[config.mk]
export PLATFORM = ihp-sg13g2
export DESIGN_NAME = fpu_request_arbiter
export DESIGN_NICKNAME = d
export VERILOG_FILES = /design/src/rtl/fpu_request_arbiter.sv
export SDC_FILE = /design/constraint.sdc
export NUM_CORES = 1
export LEC_CHECK = 0
export BUFFER_PORTS_ARGS = -buffer_cell sg13g2_buf_2
export CORE_MARGIN = 20
export CORE_UTILIZATION = 53
export CTS_CLUSTER_SIZE = 5
export DETAILED_ROUTE_END_ITERATION = 8
export GPL_TIMING_DRIVEN = 0
export PLACE_DENSITY = 0.9
export SYNTH_ARGS = -nofsm -noshare
export SYNTH_HDL_FRONTEND = slang
export SYNTH_SLANG_ARGS = --single-unit
[constraint.sdc]
create_clock -name clk -period 2.5 [get_ports clk]
set_input_delay 0.375 -clock clk [delete_from_list [all_inputs] [get_ports clk]]
set_output_delay 0.375 -clock clk [all_outputs]
set_load 0.01 [all_outputs]
[src/rtl/fpu_request_arbiter.sv]
// Round-robin arbiter sharing one fixed-point unit between two requesters.
// Holds the granted operation on the unit until ready, then returns the result.
module fpu_request_arbiter #(
  parameter int unsigned WIDTH   = 32,
  parameter int unsigned TIMEOUT = 64,
  parameter int unsigned CNT_W   = 7
) (
  input  logic             clk,
  input  logic             reset,
  input  logic             req0_valid,
  output logic             req0_ready,
  input  logic [WIDTH-1:0] req0_operand_1,
  input  logic [WIDTH-1:0] req0_operand_2,
  input  logic [1:0]       req0_operation,
  input  logic             req1_valid,
  output logic             req1_ready,
  input  logic [WIDTH-1:0] req1_operand_1,
  input  logic [WIDTH-1:0] req1_operand_2,
  input  logic [1:0]       req1_operation,
  output logic             rsp0_valid,
  input  logic             rsp0_ready,
  output logic [WIDTH-1:0] rsp0_result,
  output logic             rsp0_error,
  output logic             rsp1_valid,
  input  logic             rsp1_ready,
  output logic [WIDTH-1:0] rsp1_result,
  output logic             rsp1_error,
  output logic [WIDTH-1:0] fpu_operand_1,
  output logic [WIDTH-1:0] fpu_operand_2,
  output logic [1:0]       fpu_operation,
  input  logic [WIDTH-1:0] fpu_result,
  input  logic             fpu_ready,
  output logic             busy
);

  typedef enum logic [1:0] {IDLE, ISSUE, WAIT, RESP} state_t;

  state_t           state;
  logic             owner;
  logic             last_grant;
  logic [CNT_W-1:0] cnt;
  logic             grant;

  // With both requesters valid, the one not served last wins.
  always_comb begin
    grant = 1'b0;
    if (req0_valid && req1_valid) grant = ~last_grant;
    else if (req1_valid)          grant = 1'b1;
  end

  assign req0_ready = (state == IDLE) && req0_valid && !grant;
  assign req1_ready = (state == IDLE) && req1_valid && grant;
  assign busy       = (state != IDLE);

  always_ff @(posedge clk or negedge reset) begin
    if (!reset) begin
      state         <= IDLE;
      owner         <= 1'b0;
      last_grant    <= 1'b1;
      cnt           <= '0;
      fpu_operand_1 <= '0;
      fpu_operand_2 <= '0;
      fpu_operation <= 2'd0;
      rsp0_valid    <= 1'b0;
      rsp0_result   <= '0;
      rsp0_error    <= 1'b0;
      rsp1_valid    <= 1'b0;
      rsp1_result   <= '0;
      rsp1_error    <= 1'b0;
    end else begin
      case (state)
        IDLE: begin
          if (req0_ready) begin
            fpu_operand_1 <= req0_operand_1;
            fpu_operand_2 <= req0_operand_2;
            fpu_operation <= req0_operation;
            owner         <= 1'b0;
            last_grant    <= 1'b0;
            state         <= ISSUE;
          end else if (req1_ready) begin
            fpu_operand_1 <= req1_operand_1;
            fpu_operand_2 <= req1_operand_2;
            fpu_operation <= req1_operation;
            owner         <= 1'b1;
            last_grant    <= 1'b1;
            state         <= ISSUE;
          end
        end
        // fpu_ready may still be high from the previous op, so it is not looked at here.
        ISSUE: begin
          cnt   <= '0;
          state <= WAIT;
        end
        WAIT: begin
          if (fpu_ready) begin
            if (owner) begin
              rsp1_result <= fpu_result;
              rsp1_error  <= 1'b0;
              rsp1_valid  <= 1'b1;
            end else begin
              rsp0_result <= fpu_result;
              rsp0_error  <= 1'b0;
              rsp0_valid  <= 1'b1;
            end
            state <= RESP;
          end else if (cnt == CNT_W'(TIMEOUT - 1)) begin
            if (owner) begin
              rsp1_result <= '0;
              rsp1_error  <= 1'b1;
              rsp1_valid  <= 1'b1;
            end else begin
              rsp0_result <= '0;
              rsp0_error  <= 1'b1;
              rsp0_valid  <= 1'b1;
            end
            state <= RESP;
          end else begin
            cnt <= cnt + CNT_W'(1);
          end
        end
        RESP: begin
          if (owner ? rsp1_ready : rsp0_ready) begin
            rsp0_valid <= 1'b0;
            rsp1_valid <= 1'b0;
            state      <= IDLE;
          end
        end
        default: state <= IDLE;
      endcase
    end
  end

endmodule

==> reports/summary.json, run 1 <==
{
  "fmax": {"value": 500, "unit": "MHz"},
  "post_cts_resized": {"value": 0},
  "cts.sink_count": {"value": 145},
  "report.final.hold_viol_count": {"value": 0},
  "clkLatencyLatePin": {"value": 0.37, "unit": "ns"},
  "setup_viol_count_final": {"value": 0},
  "required_arrival_time_at_the_worst_endpoint": {"value": 2.12, "unit": "ns"},
  "starting_density": {"value": 0.553},
  "postRouteAntennaNets": {"value": 0},
  "synth-seq-area-share": {"value": 0.599},
  "die_outline_height": {"value": 190, "unit": "um"},
  "final.min_clock_period": {"value": 2.00, "unit": "ns"},
  "power_per_cell_area": {"value": 624, "unit": "mW/mm2"},
  "row_cnt": {"value": 38},
  "cts_max_path_buffers": {"value": 3},
  "maximum_number_of_pins_on_one_net_before_global_route_repair": {"value": 17},
  "critical_path_endpoint": {"value": "req0_ready"},
  "p_seq_frac": {"value": 0.477},
  "power.leakage": {"value": 0.462, "unit": "uW"},
  "tap-cell-count": {"value": 0},
  "rr_worst_depth": {"value": 11},
  "total_power": {"value": 10400, "unit": "uW"},
  "timing.max_slew.rel_slack": {"value": 0.860},
  "detailroute.via_count": {"value": 6124},
  "timing.clock.skew": {"value": 0.00446, "unit": "ns"},
  "die_area": {"value": 0.0359, "unit": "mm2"},
  "routed-wl-metal4": {"value": 969, "unit": "um"},
  "first_pass_iters": {"value": 5},
  "slew_violations": {"value": 0},
  "r2r_start": {"value": "state[1]"},
  "power.share.switching": {"value": 0.253},
  "cts-hold-fix-buffers": {"value": 0},
  "main_flop_type_after_synthesis": {"value": "sg13g2_dfrbpq_1"},
  "clock-root-buffer": {"value": "sg13g2_buf_8"},
  "track_usage": {"value": 0.119},
  "setup_tns": {"value": 0, "unit": "ns"},
  "slowest_delay": {"value": 0.20, "unit": "ns"},
  "failed_checks": {"value": "max-fanout violations"},
  "register_area": {"value": 0.00710, "unit": "mm2"},
  "netlist.area_leader.share": {"value": 0.599},
  "crit_arrival": {"value": 1.63, "unit": "ns"},
  "synthMostInstantiatedCell": {"value": "sg13g2_nand2_1"},
  "synth_fp_nets": {"value": 824},
  "combinationalPowerShare": {"value": 0.258},
  "core_area": {"value": 0.0214, "unit": "mm2"},
  "drt-metal2-wl": {"value": 16.1, "unit": "mm"},
  "synthDistinctLibCells": {"value": 29},
  "critical_path.n_buffers_inverters": {"value": 6},
  "syn_area": {"value": 0.0119, "unit": "mm2"},
  "worst_pin_slew": {"value": 0.351, "unit": "ns"},
  "areaGrowthSynthToFinish": {"value": 40.5, "unit": "%"},
  "rrSetupSlack": {"value": 0.62, "unit": "ns"},
  "synth_area_leader_cell": {"value": "sg13g2_dfrbpq_1"},
  "clkPwrFrac": {"value": 0.264},
  "final.period_utilization": {"value": 0.800},
  "cts-buffers-inserted": {"value": 49},
  "n_antenna_cell": {"value": 0},
  "p_int": {"value": 7770, "unit": "uW"},
  "detailed_route_vias_per_instance": {"value": 5.65},
  "drt_iter0_markers": {"value": 298},
  "run_status": {"value": "finished, violations left"},
  "drc": {"value": 0},
  "synthesized_instance_count": {"value": 653},
  "critical_path.max_fanout": {"value": 8},
  "critPathLaunch": {"value": "state[1]"},
  "critical-path-slowest-cell": {"value": "sg13g2_dfrbpq_1"},
  "routabilityCongestion": {"value": 0.650},
  "crit_family": {"value": "buffers and inverters"},
  "worst_setup_hold_path_clk_slew": {"value": 0.02, "unit": "ns"},
  "synth_seq_cells": {"value": 145},
  "drv_fanout": {"value": 1},
  "vias_in_the_first_global_route": {"value": 6412},
  "share_of_layout_cells_above_drive_strength_1": {"value": 0.424},
  "setup.worst_path.class": {"value": "reg -> out"},
  "metal3WireLength": {"value": 15.6, "unit": "mm"},
  "worstPathCellList": {"value": "buf_16 -> buf_1 -> nor2_2 -> and3_1 -> buf_2 -> buf_2 -> buf_1 -> buf_2"},
  "dieWidth": {"value": 190, "unit": "um"},
  "wire_per_inst": {"value": 30.2, "unit": "um"},
  "h-tree-depth": {"value": 5},
  "detailedPlacementHpwl": {"value": 26.0, "unit": "mm"},
  "critical_path.startpoint_type": {"value": "flop"},
  "grt_antenna_before_repair": {"value": 0},
  "combined_area_of_the_multi_input_logic_cells": {"value": 0.00359, "unit": "mm2"},
  "peakVddDrop": {"value": 8.02, "unit": "mV"},
  "synth_commonest_cells": {"value": "sg13g2_nand2_1, sg13g2_dfrbpq_1, sg13g2_inv_1"},
  "unrepaired_setup_endpoints_after_global_routing": {"value": "no"},
  "cap_viol_max_count": {"value": 0},
  "rr_endpoint": {"value": "fpu_operand_1[0]"},
  "critPathCaptureType": {"value": "output port"},
  "p_switching": {"value": 2630, "unit": "uW"},
  "fillerInstances": {"value": 818},
  "avgSynthCellArea": {"value": 18.2, "unit": "um2"},
  "detail_route.wirelength": {"value": 32.7, "unit": "mm"},
  "cts_setup_buffers": {"value": 0},
  "crit_top_cell": {"value": "sg13g2_buf_2"},
  "io_buffer_count": {"value": 307},
  "grt-ovfl-total": {"value": 0},
  "finalNetCount": {"value": 1241},
  "yosys-top-cells-area": {"value": "sg13g2_dfrbpq_1, sg13g2_nand2_1, sg13g2_a22oi_1, sg13g2_nand2_2, sg13g2_o21ai_1"},
  "tritoncts": {"value": "built"},
  "classification_of_the_worst_slack_hold_path": {"value": "in -> reg"},
  "yosys_warnings": {"value": 1},
  "stages_on_worst_setup_path": {"value": 8},
  "boundaryPins": {"value": 308},
  "grt_first_pass_wirelength": {"value": 47.8, "unit": "mm"}
}
power by group through the flow:
| stage | Clock [uW] | Sequential (uW) | Combinational [uW] |
|---|---|---|---|
| floorplan | 0 | 5110 | 1150 |
| global placement | 0 | 4940 | 2510 |
| global route | 2870 | 5040 | 2910 |
| detailed placement | 0 | 4970 | 2660 |
| CTS | 2760 | 4970 | 2690 |
| finish | 2750 | 4960 | 2690 |
how the worst min path moves through the flow:
stage | start | endpoint | slack (ns) | cells past startpoint
detailed placement | fpu_operand_2[29] | fpu_operand_2[29] | 0.28 | 2
floorplan | cnt[6] | cnt[6] | 0.27 | 2
finish | fpu_result[30] | rsp1_result[30] | 0.18 | 3
CTS | fpu_result[22] | rsp0_result[22] | 0.15 | 3
global placement | rsp1_error | rsp1_error | 0.27 | 2
global route | fpu_result[22] | rsp0_result[22] | 0.15 | 3
cells in the final DEF (no fill, tap or decap), drive strengths merged:
master  netlist  final
buf          42    457
nand2       208    208
dfrbpq      145    145
inv          72     87
o21ai        69     69
a22oi        68     68
nor2         12     12
a21oi         9      9
nor3          6      6
and2          4      4
a21o          4      4
nand2b        4      4
and3          2      2
nand4         1      1
nand3b        1      1
nor2b         1      1
nand3         1      1
or4           1      1
mux2          1      1
nor4          1      1
a221oi        1      1
logic make-up after synthesis:
logic type	synth area share
AND/OR/NAND/NOR	0.174
AO/OA/AOI/OAI	0.127
flip-flops	0.599
buffers and inverters	0.0980
multiplexers	0.00153
flip-flops by register name (all words and copies together), names as in the netlist, 2 cells and up:
signal and flops:
fpu_operand_1 32, fpu_operand_2 32, rsp0_result 32, rsp1_result 32, cnt 7, fpu_operation 2
state 2
layout make-up:
| type | count | area share |
|---|---|---|
| clock inverters | 15 | 0.00490 |
| flip-flops and latches | 145 | 0.426 |
| plain buffers | 42 | 0.0462 |
| inverters | 72 | 0.0235 |
| multi-input cells | 394 | 0.216 |
| repair buffers | 366 | 0.193 |
| clock buffers | 49 | 0.0903 |
through the flow:
| stage | util | area [um2] | setup slack, ns | instances | hold WS [ns] |
|---|---|---|---|---|---|
| after floorplan | - | 11900 | 1.39 | 653 | 0.267 |
| after global placement | 0.683 | 14600 | 0.169 | 960 | 0.272 |
| after detailed placement | 0.703 | 15100 | 0.640 | 1019 | 0.279 |
| after CTS | 0.777 | 16700 | 0.467 | 1083 | 0.155 |
| after global routing | 0.777 | 16700 | 0.392 | 1083 | 0.154 |
| final | 0.777 | 16700 | 0.500 | 1083 | 0.177 |
worst register-to-register path, delay by kind of cell (launching register included):
family          cells  stage delay, ns
simple gates        3            0.37
buf+inv             7            1.03
compound gates      1            0.17
flops               1            0.20
routing by layer:
| metal | global-route usage | vias up | share of wire |
|---|---|---|---|
| Metal5 | 0 | - | 0.00024 |
| Metal4 | 0.00434 | 2 | 0.030 |
| Metal3 | 0.203 | 148 | 0.48 |
| Metal2 | 0.277 | 2860 | 0.49 |
| Metal1 | - | 3114 | - |
No activity file was read; power rests on OpenSTA's default activity.
==> run 2, diff against run 1 <==
--- a/config.mk
+++ b/config.mk
@@ -7,11 +7,11 @@
 export LEC_CHECK = 0
 export BUFFER_PORTS_ARGS = -buffer_cell sg13g2_buf_2
 export CORE_MARGIN = 20
-export CORE_UTILIZATION = 53
+export CORE_UTILIZATION = 49
 export CTS_CLUSTER_SIZE = 5
 export DETAILED_ROUTE_END_ITERATION = 8
 export GPL_TIMING_DRIVEN = 0
-export PLACE_DENSITY = 0.9
+export PLACE_DENSITY = 0.84
 export SYNTH_ARGS = -nofsm -noshare
 export SYNTH_HDL_FRONTEND = slang
 export SYNTH_SLANG_ARGS = --single-unit
==> constraint.sdc (replaced) <==
create_clock -name clk -period 1.9 [get_ports clk]
set_input_delay 0.285 -clock clk [delete_from_list [all_inputs] [get_ports clk]]
set_output_delay 0.285 -clock clk [all_outputs]
set_load 0.01 [all_outputs]
==> reports/summary.json, run 2 (synthesis gave the netlist of run 1 again) <==
{
  "run_status": {"value": "finished, violations left", "change": "unchanged"},
  "failed_checks": {"value": "max-fanout violations", "change": "unchanged"},
  "slowest_delay": {"value": 0.22, "unit": "ns", "change": "was 0.20 ns"},
  "grt-ovfl-total": {"value": 0, "change": "unchanged"},
  "critical-path-slowest-cell": {"value": "sg13g2_buf_1", "change": "was sg13g2_dfrbpq_1"},
  "critical_path.n_buffers_inverters": {"value": 7, "change": "was 6"},
  "peakVddDrop": {"value": 27.8, "unit": "mV", "change": "was 8.02 mV"},
  "power_per_cell_area": {"value": 822, "unit": "mW/mm2", "change": "was 624 mW/mm2"},
  "worst_setup_hold_path_clk_slew": {"value": 0.03, "unit": "ns", "change": "was 0.02 ns"},
  "wire_per_inst": {"value": 31.1, "unit": "um", "change": "was 30.2 um"},
  "cap_viol_max_count": {"value": 0, "change": "unchanged"},
  "worstPathCellList": {"value": "buf_16 -> buf_2 -> nor2_2 -> and3_1 -> buf_4 -> buf_8 -> buf_1 -> buf_8 -> buf_1 -> a22oi_1 -> nand2_1", "change": "was buf_16 -> buf_1 -> nor2_2 -> and3_1 -> buf_2 -> buf_2 -> buf_1 -> buf_2"},
  "clkPwrFrac": {"value": 0.264, "change": "about the same"},
  "routabilityCongestion": {"value": 0.661, "change": "was 0.650"},
  "areaGrowthSynthToFinish": {"value": 40.8, "unit": "%", "change": "was 40.5%"},
  "layout.cells.most_common_list": {"value": "sg13g2_buf_2, sg13g2_nand2_1, sg13g2_dfrbpq_1, sg13g2_inv_1, sg13g2_o21ai_1", "change": "unchanged"},
  "postRouteAntennaNets": {"value": 0, "change": "unchanged"},
  "crit_family": {"value": "buffers and inverters", "change": "unchanged"},
  "final.hold.worst_slack": {"value": 0.0832, "unit": "ns", "change": "was 0.177 ns"},
  "dieWidth": {"value": 196, "unit": "um", "change": "was 190 um"},
  "p_switching": {"value": 3480, "unit": "uW", "change": "was 2630 uW"},
  "p_seq_frac": {"value": 0.476, "change": "was 0.477"},
  "tritoncts": {"value": "built", "change": "unchanged"},
  "share_of_layout_cells_above_drive_strength_1": {"value": 0.428, "change": "was 0.424"},
  "setup_tns": {"value": 0, "unit": "ns", "change": "unchanged"},
  "setup.worst_path.class": {"value": "reg -> reg", "change": "was reg -> out"},
  "drt_iter0_markers": {"value": 353, "change": "was 298"},
  "critical_path.startpoint_type": {"value": "flop", "change": "unchanged"},
  "row_cnt": {"value": 40, "change": "was 38"},
  "timing.max_slew.rel_slack": {"value": 0.862, "change": "was 0.860"},
  "layout_setup_ws": {"value": 0.138, "unit": "ns", "change": "was 0.500 ns"},
  "finalNetCount": {"value": 1244, "change": "was 1241"},
  "fin_util": {"value": 0.712, "change": "was 0.777"},
  "unrepaired_setup_endpoints_after_global_routing": {"value": "no", "change": "unchanged"},
  "grt_antenna_before_repair": {"value": 0, "change": "unchanged"},
  "drv_fanout": {"value": 1, "change": "unchanged"},
  "report.final.hold_viol_count": {"value": 0, "change": "unchanged"},
  "final.min_clock_period": {"value": 1.76, "unit": "ns"},
  "die_area": {"value": 0.0382, "unit": "mm2", "change": "was 0.0359 mm2"},
  "n_antenna_cell": {"value": 0, "change": "unchanged"},
  "cts.sink_count": {"value": 145, "change": "unchanged"},
  "maximum_number_of_pins_on_one_net_before_global_route_repair": {"value": 17, "change": "unchanged"},
  "slew_violations": {"value": 0, "change": "unchanged"},
  "detail_route.wirelength": {"value": 33.8, "unit": "mm", "change": "was 32.7 mm"},
  "track_usage": {"value": 0.116, "change": "was 0.119"},
  "dpl_worst_slack": {"value": 0.0306, "unit": "ns", "change": "was 0.640 ns"},
  "worst_pin_slew": {"value": 0.346, "unit": "ns", "change": "was 0.351 ns"},
  "h-tree-depth": {"value": 5, "change": "unchanged"},
  "starting_density": {"value": 0.506, "change": "was 0.553"},
  "crit_arrival": {"value": 2.01, "unit": "ns", "change": "was 1.63 ns"},
  "setup_viol_count_final": {"value": 0, "change": "unchanged"},
  "power.leakage": {"value": 0.582, "unit": "uW", "change": "was 0.462 uW"},
  "boundaryPins": {"value": 308, "change": "unchanged"},
  "detailedPlacementHpwl": {"value": 27.1, "unit": "mm", "change": "was 26.0 mm"},
  "clkLatencyLatePin": {"value": 0.37, "unit": "ns", "change": "about the same"},
  "fmax": {"value": 568, "unit": "MHz"},
  "die_outline_height": {"value": 196, "unit": "um", "change": "was 190 um"},
  "io_buffer_count": {"value": 307, "change": "unchanged"},
  "vias_in_the_first_global_route": {"value": 6459, "change": "was 6412"},
  "critPathCaptureType": {"value": "flop", "change": "was output port"},
  "detailed_route_vias_per_instance": {"value": 5.69, "change": "was 5.65"},
  "critical_path.max_fanout": {"value": 8, "change": "unchanged"},
  "cts-buffers-inserted": {"value": 49, "change": "unchanged"},
  "leading_cell_type_in_the_layout_fill_and_taps_excluded": {"value": "sg13g2_buf_2", "change": "unchanged"},
  "clock-root-buffer": {"value": "sg13g2_buf_8", "change": "unchanged"},
  "classification_of_the_worst_slack_hold_path": {"value": "in -> reg", "change": "unchanged"},
  "first_pass_iters": {"value": 4, "change": "was 5"},
  "drc": {"value": 0, "change": "unchanged"},
  "p_int": {"value": 10200, "unit": "uW", "change": "was 7770 uW"},
  "tap-cell-count": {"value": 0, "change": "unchanged"},
  "final.period_utilization": {"value": 0.927},
  "detailroute.via_count": {"value": 6181, "change": "was 6124"},
  "fillerInstances": {"value": 992, "change": "was 818"},
  "combinationalPowerShare": {"value": 0.260, "change": "was 0.258"},
  "power.share.switching": {"value": 0.254, "change": "was 0.253"},
  "cts_max_path_buffers": {"value": 3, "change": "unchanged"},
  "core_area": {"value": 0.0234, "unit": "mm2", "change": "was 0.0214 mm2"},
  "timing.clock.skew": {"value": 0.00546, "unit": "ns", "change": "was 0.00446 ns"},
  "grt_first_pass_wirelength": {"value": 49.6, "unit": "mm", "change": "was 47.8 mm"},
  "required_arrival_time_at_the_worst_endpoint": {"value": 2.15, "unit": "ns", "change": "was 2.12 ns"}
}
run 2: cell count changes in the layout (fill, tap and decap cells not counted):
cell / before / now
sg13g2_buf_2: 318 / 324
sg13g2_buf_1: 61 / 58
run 2: what timing repair did:
item | in CTS | in global routing
hold buffers | 0 | 0
resized for setup | 0 | 6
setup buffers | 1 | 0
pin swaps | 1 | 0
endpoints found under the setup margin | 2 | 21
run 2: worst register-to-register path: stages (launching register included):
cell and delay, ns:
sg13g2_dfrbpq_1 0.20, sg13g2_buf_16 0.09, sg13g2_buf_2 0.12, sg13g2_nor2_2 0.11, sg13g2_and3_1 0.14, sg13g2_buf_4 0.12, sg13g2_buf_8 0.09, sg13g2_buf_1 0.20
sg13g2_buf_8 0.14, sg13g2_buf_1 0.22, sg13g2_a22oi_1 0.17, sg13g2_nand2_1 0.05
run 2: worst paths after layout:
check / cells past startpoint / endpoint / slack [ns] / start
max: 11 / fpu_operand_1[7] / 0.14 / state[1]
min: 3 / rsp0_result[21] / 0.08 / fpu_result[21]
max reg2reg: 11 / fpu_operand_1[7] / 0.14 / state[1]
min reg2reg: 2 / rsp1_error / 0.28 / rsp1_error
max in group asynchronous: 6 / rsp0_result[7] / 0.72 / reset
min in group asynchronous: 3 / rsp1_result[28] / 0.46 / reset
run 2: stage by stage:
stage | instance area (um2) | total power (uW) | cells
finish | 16700 | 13700 | 1086
floorplan | 11900 | 8240 | 653
global route | 16700 | 14300 | 1086
CTS | 16700 | 13700 | 1086
global placement | 14600 | 9850 | 960
detailed placement | 15100 | 10100 | 1021
run 2: metal layers:
layer / share of wire / routed length (um) / up-vias / track usage
Metal1: - / - / 3119 / -
Metal2: 0.47 / 16000 / 2878 / 0.269
Metal3: 0.50 / 16700 / 182 / 0.201
Metal4: 0.030 / 1020 / 2 / 0.000347
Metal5: 0.00015 / 5 / - / 0
run 2: layout make-up:
type                    count  area, um2  share of cell area
multi-input cells         394       3590               0.215
clock inverters            15       81.6             0.00489
repair buffers            369       3250               0.194
inverters                  72        392              0.0235
flip-flops and latches    145       7100               0.426
clock buffers              49       1500              0.0901
plain buffers              42        769              0.0461
run 2: power by group through the flow:
| stage | clock network (uW) | logic [uW] | registers, uW |
|---|---|---|---|
| floorplan | 0 | 1510 | 6720 |
| global placement | 0 | 3350 | 6500 |
| detailed placement | 0 | 3530 | 6530 |
| CTS | 3630 | 3560 | 6530 |
| global route | 3790 | 3880 | 6630 |
| finish | 3620 | 3560 | 6530 |
==> run 3, diff against run 2 <==
--- a/config.mk
+++ b/config.mk
@@ -7,11 +7,11 @@
 export LEC_CHECK = 0
 export BUFFER_PORTS_ARGS = -buffer_cell sg13g2_buf_2
 export CORE_MARGIN = 20
-export CORE_UTILIZATION = 49
+export CORE_UTILIZATION = 50
+export CTS_BUF_LIST = sg13g2_buf_8
 export CTS_CLUSTER_SIZE = 5
 export DETAILED_ROUTE_END_ITERATION = 8
-export GPL_TIMING_DRIVEN = 0
-export PLACE_DENSITY = 0.84
+export PLACE_DENSITY = 0.86
 export SYNTH_ARGS = -nofsm -noshare
 export SYNTH_HDL_FRONTEND = slang
 export SYNTH_SLANG_ARGS = --single-unit
==> reports/summary.json, run 3 (synthesis gave the netlist of run 1 again) <==
{
  "grt_first_pass_wirelength": {"value": 44.8, "unit": "mm", "change": "was 49.6 mm"},
  "failed_checks": {"value": "max-fanout violations", "change": "unchanged"},
  "tritoncts": {"value": "built", "change": "unchanged"},
  "grt_antenna_before_repair": {"value": 0, "change": "unchanged"},
  "slowest_delay": {"value": 0.26, "unit": "ns", "change": "was 0.22 ns"},
  "vias_in_the_first_global_route": {"value": 6202, "change": "was 6459"},
  "critPathCaptureType": {"value": "output port", "change": "was flop"},
  "areaGrowthSynthToFinish": {"value": 32.2, "unit": "%", "change": "was 40.8%"},
  "worst_pin_slew": {"value": 0.314, "unit": "ns", "change": "was 0.346 ns"},
  "cts_max_path_buffers": {"value": 3, "change": "unchanged"},
  "crit_arrival": {"value": 1.26, "unit": "ns", "change": "was 2.01 ns"},
  "critical_path.startpoint_type": {"value": "flop", "change": "unchanged"},
  "detailedPlacementHpwl": {"value": 24.5, "unit": "mm", "change": "was 27.1 mm"},
  "clock-root-buffer": {"value": "sg13g2_buf_8", "change": "unchanged"},
  "worstPathCellList": {"value": "nor2_2 -> and3_1 -> buf_1 -> buf_2", "change": "was buf_16 -> buf_2 -> nor2_2 -> and3_1 -> buf_4 -> buf_8 -> buf_1 -> buf_8 -> buf_1 -> a22oi_1 -> nand2_1"},
  "fillerInstances": {"value": 1071, "change": "was 992"},
  "timing.clock.skew": {"value": 0.00695, "unit": "ns", "change": "was 0.00546 ns"},
  "cts.sink_count": {"value": 145, "change": "unchanged"},
  "track_usage": {"value": 0.107, "change": "was 0.116"},
  "detailed_route_vias_per_instance": {"value": 5.57, "change": "was 5.69"},
  "wire_per_inst": {"value": 28.9, "unit": "um", "change": "was 31.1 um"},
  "layout.cells.most_common_list": {"value": "sg13g2_buf_2, sg13g2_nand2_1, sg13g2_dfrbpq_1, sg13g2_inv_1, sg13g2_buf_1", "change": "was sg13g2_buf_2, sg13g2_nand2_1, sg13g2_dfrbpq_1, sg13g2_inv_1, sg13g2_o21ai_1"},
  "maximum_number_of_pins_on_one_net_before_global_route_repair": {"value": 17, "change": "unchanged"},
  "cts-hold-fix-buffers": {"value": 0, "change": "unchanged"},
  "cap_viol_max_count": {"value": 0, "change": "unchanged"},
  "critical_path.max_fanout": {"value": 8, "change": "unchanged"},
  "routabilityCongestion": {"value": 0.650, "change": "was 0.661"},
  "dpl_worst_slack": {"value": 0.535, "unit": "ns", "change": "was 0.0306 ns"},
  "core_area": {"value": 0.0232, "unit": "mm2", "change": "was 0.0234 mm2"},
  "drt_iter0_markers": {"value": 311, "change": "was 353"},
  "final.min_clock_period": {"value": 1.55, "unit": "ns", "change": "was 1.76 ns"},
  "post_cts_resized": {"value": 0, "change": "unchanged"},
  "die_area": {"value": 0.0376, "unit": "mm2", "change": "was 0.0382 mm2"},
  "timing.max_slew.rel_slack": {"value": 0.875, "change": "was 0.862"},
  "required_arrival_time_at_the_worst_endpoint": {"value": 1.62, "unit": "ns", "change": "was 2.15 ns"},
  "setup_viol_count_final": {"value": 0, "change": "unchanged"},
  "unrepaired_setup_endpoints_after_global_routing": {"value": "no", "change": "unchanged"},
  "share_of_layout_cells_above_drive_strength_1": {"value": 0.402, "change": "was 0.428"},
  "peakVddDrop": {"value": 9.53, "unit": "mV", "change": "was 27.8 mV"},
  "n_antenna_cell": {"value": 0, "change": "unchanged"},
  "slew_violations": {"value": 0, "change": "unchanged"},
  "register_area": {"value": 0.00710, "unit": "mm2", "change": "unchanged"},
  "detail_route.wirelength": {"value": 30.6, "unit": "mm", "change": "was 33.8 mm"},
  "total_power": {"value": 12600, "unit": "uW", "change": "was 13700 uW"},
  "drv_fanout": {"value": 1, "change": "unchanged"},
  "final.period_utilization": {"value": 0.815, "change": "was 0.927"},
  "io_buffer_count": {"value": 307, "change": "unchanged"},
  "grt-ovfl-total": {"value": 0, "change": "unchanged"},
  "h-tree-depth": {"value": 5, "change": "unchanged"},
  "postRouteAntennaNets": {"value": 0, "change": "unchanged"},
  "worst_setup_hold_path_clk_slew": {"value": 0.02, "unit": "ns", "change": "was 0.03 ns"},
  "setup.worst_path.class": {"value": "reg -> out", "change": "was reg -> reg"},
  "critical-path-slowest-cell": {"value": "sg13g2_and3_1", "change": "was sg13g2_buf_1"},
  "clkLatencyLatePin": {"value": 0.30, "unit": "ns", "change": "was 0.37 ns"},
  "drc": {"value": 0, "change": "unchanged"},
  "combined_area_of_the_multi_input_logic_cells": {"value": 0.00359, "unit": "mm2", "change": "unchanged"},
  "die_outline_height": {"value": 194, "unit": "um", "change": "was 196 um"},
  "layout_setup_ws": {"value": 0.351, "unit": "ns", "change": "was 0.138 ns"},
  "cts-buffers-inserted": {"value": 49, "change": "unchanged"},
  "power.leakage": {"value": 0.599, "unit": "uW", "change": "was 0.582 uW"},
  "finalNetCount": {"value": 1216, "change": "was 1244"},
  "leading_cell_type_in_the_layout_fill_and_taps_excluded": {"value": "sg13g2_buf_2", "change": "unchanged"},
  "report.final.hold_viol_count": {"value": 0, "change": "unchanged"},
  "run_status": {"value": "finished, violations left", "change": "unchanged"},
  "power_per_cell_area": {"value": 801, "unit": "mW/mm2", "change": "was 822 mW/mm2"},
  "cts_setup_buffers": {"value": 0, "change": "was 1"},
  "tap-cell-count": {"value": 0, "change": "unchanged"},
  "first_pass_iters": {"value": 7, "change": "was 4"},
  "row_cnt": {"value": 40, "change": "unchanged"},
  "boundaryPins": {"value": 308, "change": "unchanged"},
  "dieWidth": {"value": 194, "unit": "um", "change": "was 196 um"},
  "starting_density": {"value": 0.511, "change": "was 0.506"},
  "fmax": {"value": 646, "unit": "MHz", "change": "was 568 MHz"},
  "setup_tns": {"value": 0, "unit": "ns", "change": "unchanged"},
  "classification_of_the_worst_slack_hold_path": {"value": "in -> reg", "change": "unchanged"},
  "detailroute.via_count": {"value": 5892, "change": "was 6181"}
}
## run 3: power by group
group,switching (uW),internal [uW],total (uW)
Combinational,1750,1370,3120
Sequential,504,6060,6570
Clock,961,1910,2870
Total,3220,9340,12600
## run 3: metrics by stage
| stage | hold slack, ns | cells | utilization | cell area, um2 |
|---|---|---|---|---|
| 3_3_place_gp | 0.274 | 994 | 0.622 | 14400 |
| 3_5_place_dp | 0.277 | 994 | 0.622 | 14400 |
| 4_1_cts | 0.137 | 1058 | 0.675 | 15700 |
| 2_1_floorplan | 0.267 | 653 | - | 11900 |
| 5_1_grt | 0.133 | 1058 | 0.675 | 15700 |
| 6_report | 0.153 | 1058 | 0.675 | 15700 |
## run 3: area by class of cell
| cell class | count | share of cell area |
|---|---|---|
| clock buffer | 49 | 0.0737 |
| timing repair buffer | 383 | 0.214 |
| inverter | 72 | 0.0250 |
| multi-input combinational | 394 | 0.229 |
| sequential | 145 | 0.453 |
| clock inverter | 15 | 0.00521 |
## run 3: worst paths after layout
| check | cells after the start | slack, ns | startpoint | to |
|---|---|---|---|---|
| max | 4 | 0.35 | state[0] | req1_ready |
| max reg2reg | 6 | 0.49 | state[0] | fpu_operand_2[24] |
| max in group asynchronous | 4 | 1.04 | reset | rsp1_result[4] |
| min reg2reg | 2 | 0.28 | fpu_operand_2[26] | fpu_operand_2[26] |
| min in group asynchronous | 1 | 0.23 | reset | fpu_operand_1[10] |
| min | 3 | 0.15 | fpu_result[1] | rsp0_result[1] |
## run 3: worst max-delay path, delay by kind of cell (launching register included)
kind	cells	cell delay [ns]
and+or+nand+nor	2	0.42
DFF	1	0.25
buffers and inverters	2	0.30
## run 3: routing by layer
layer	routed length, um	GRT usage	up-vias
Metal1	-	-	3044
Metal2	14600	0.246	2710
Metal3	15300	0.189	138
Metal4	772	0.000960	0
Metal5	0	0	-
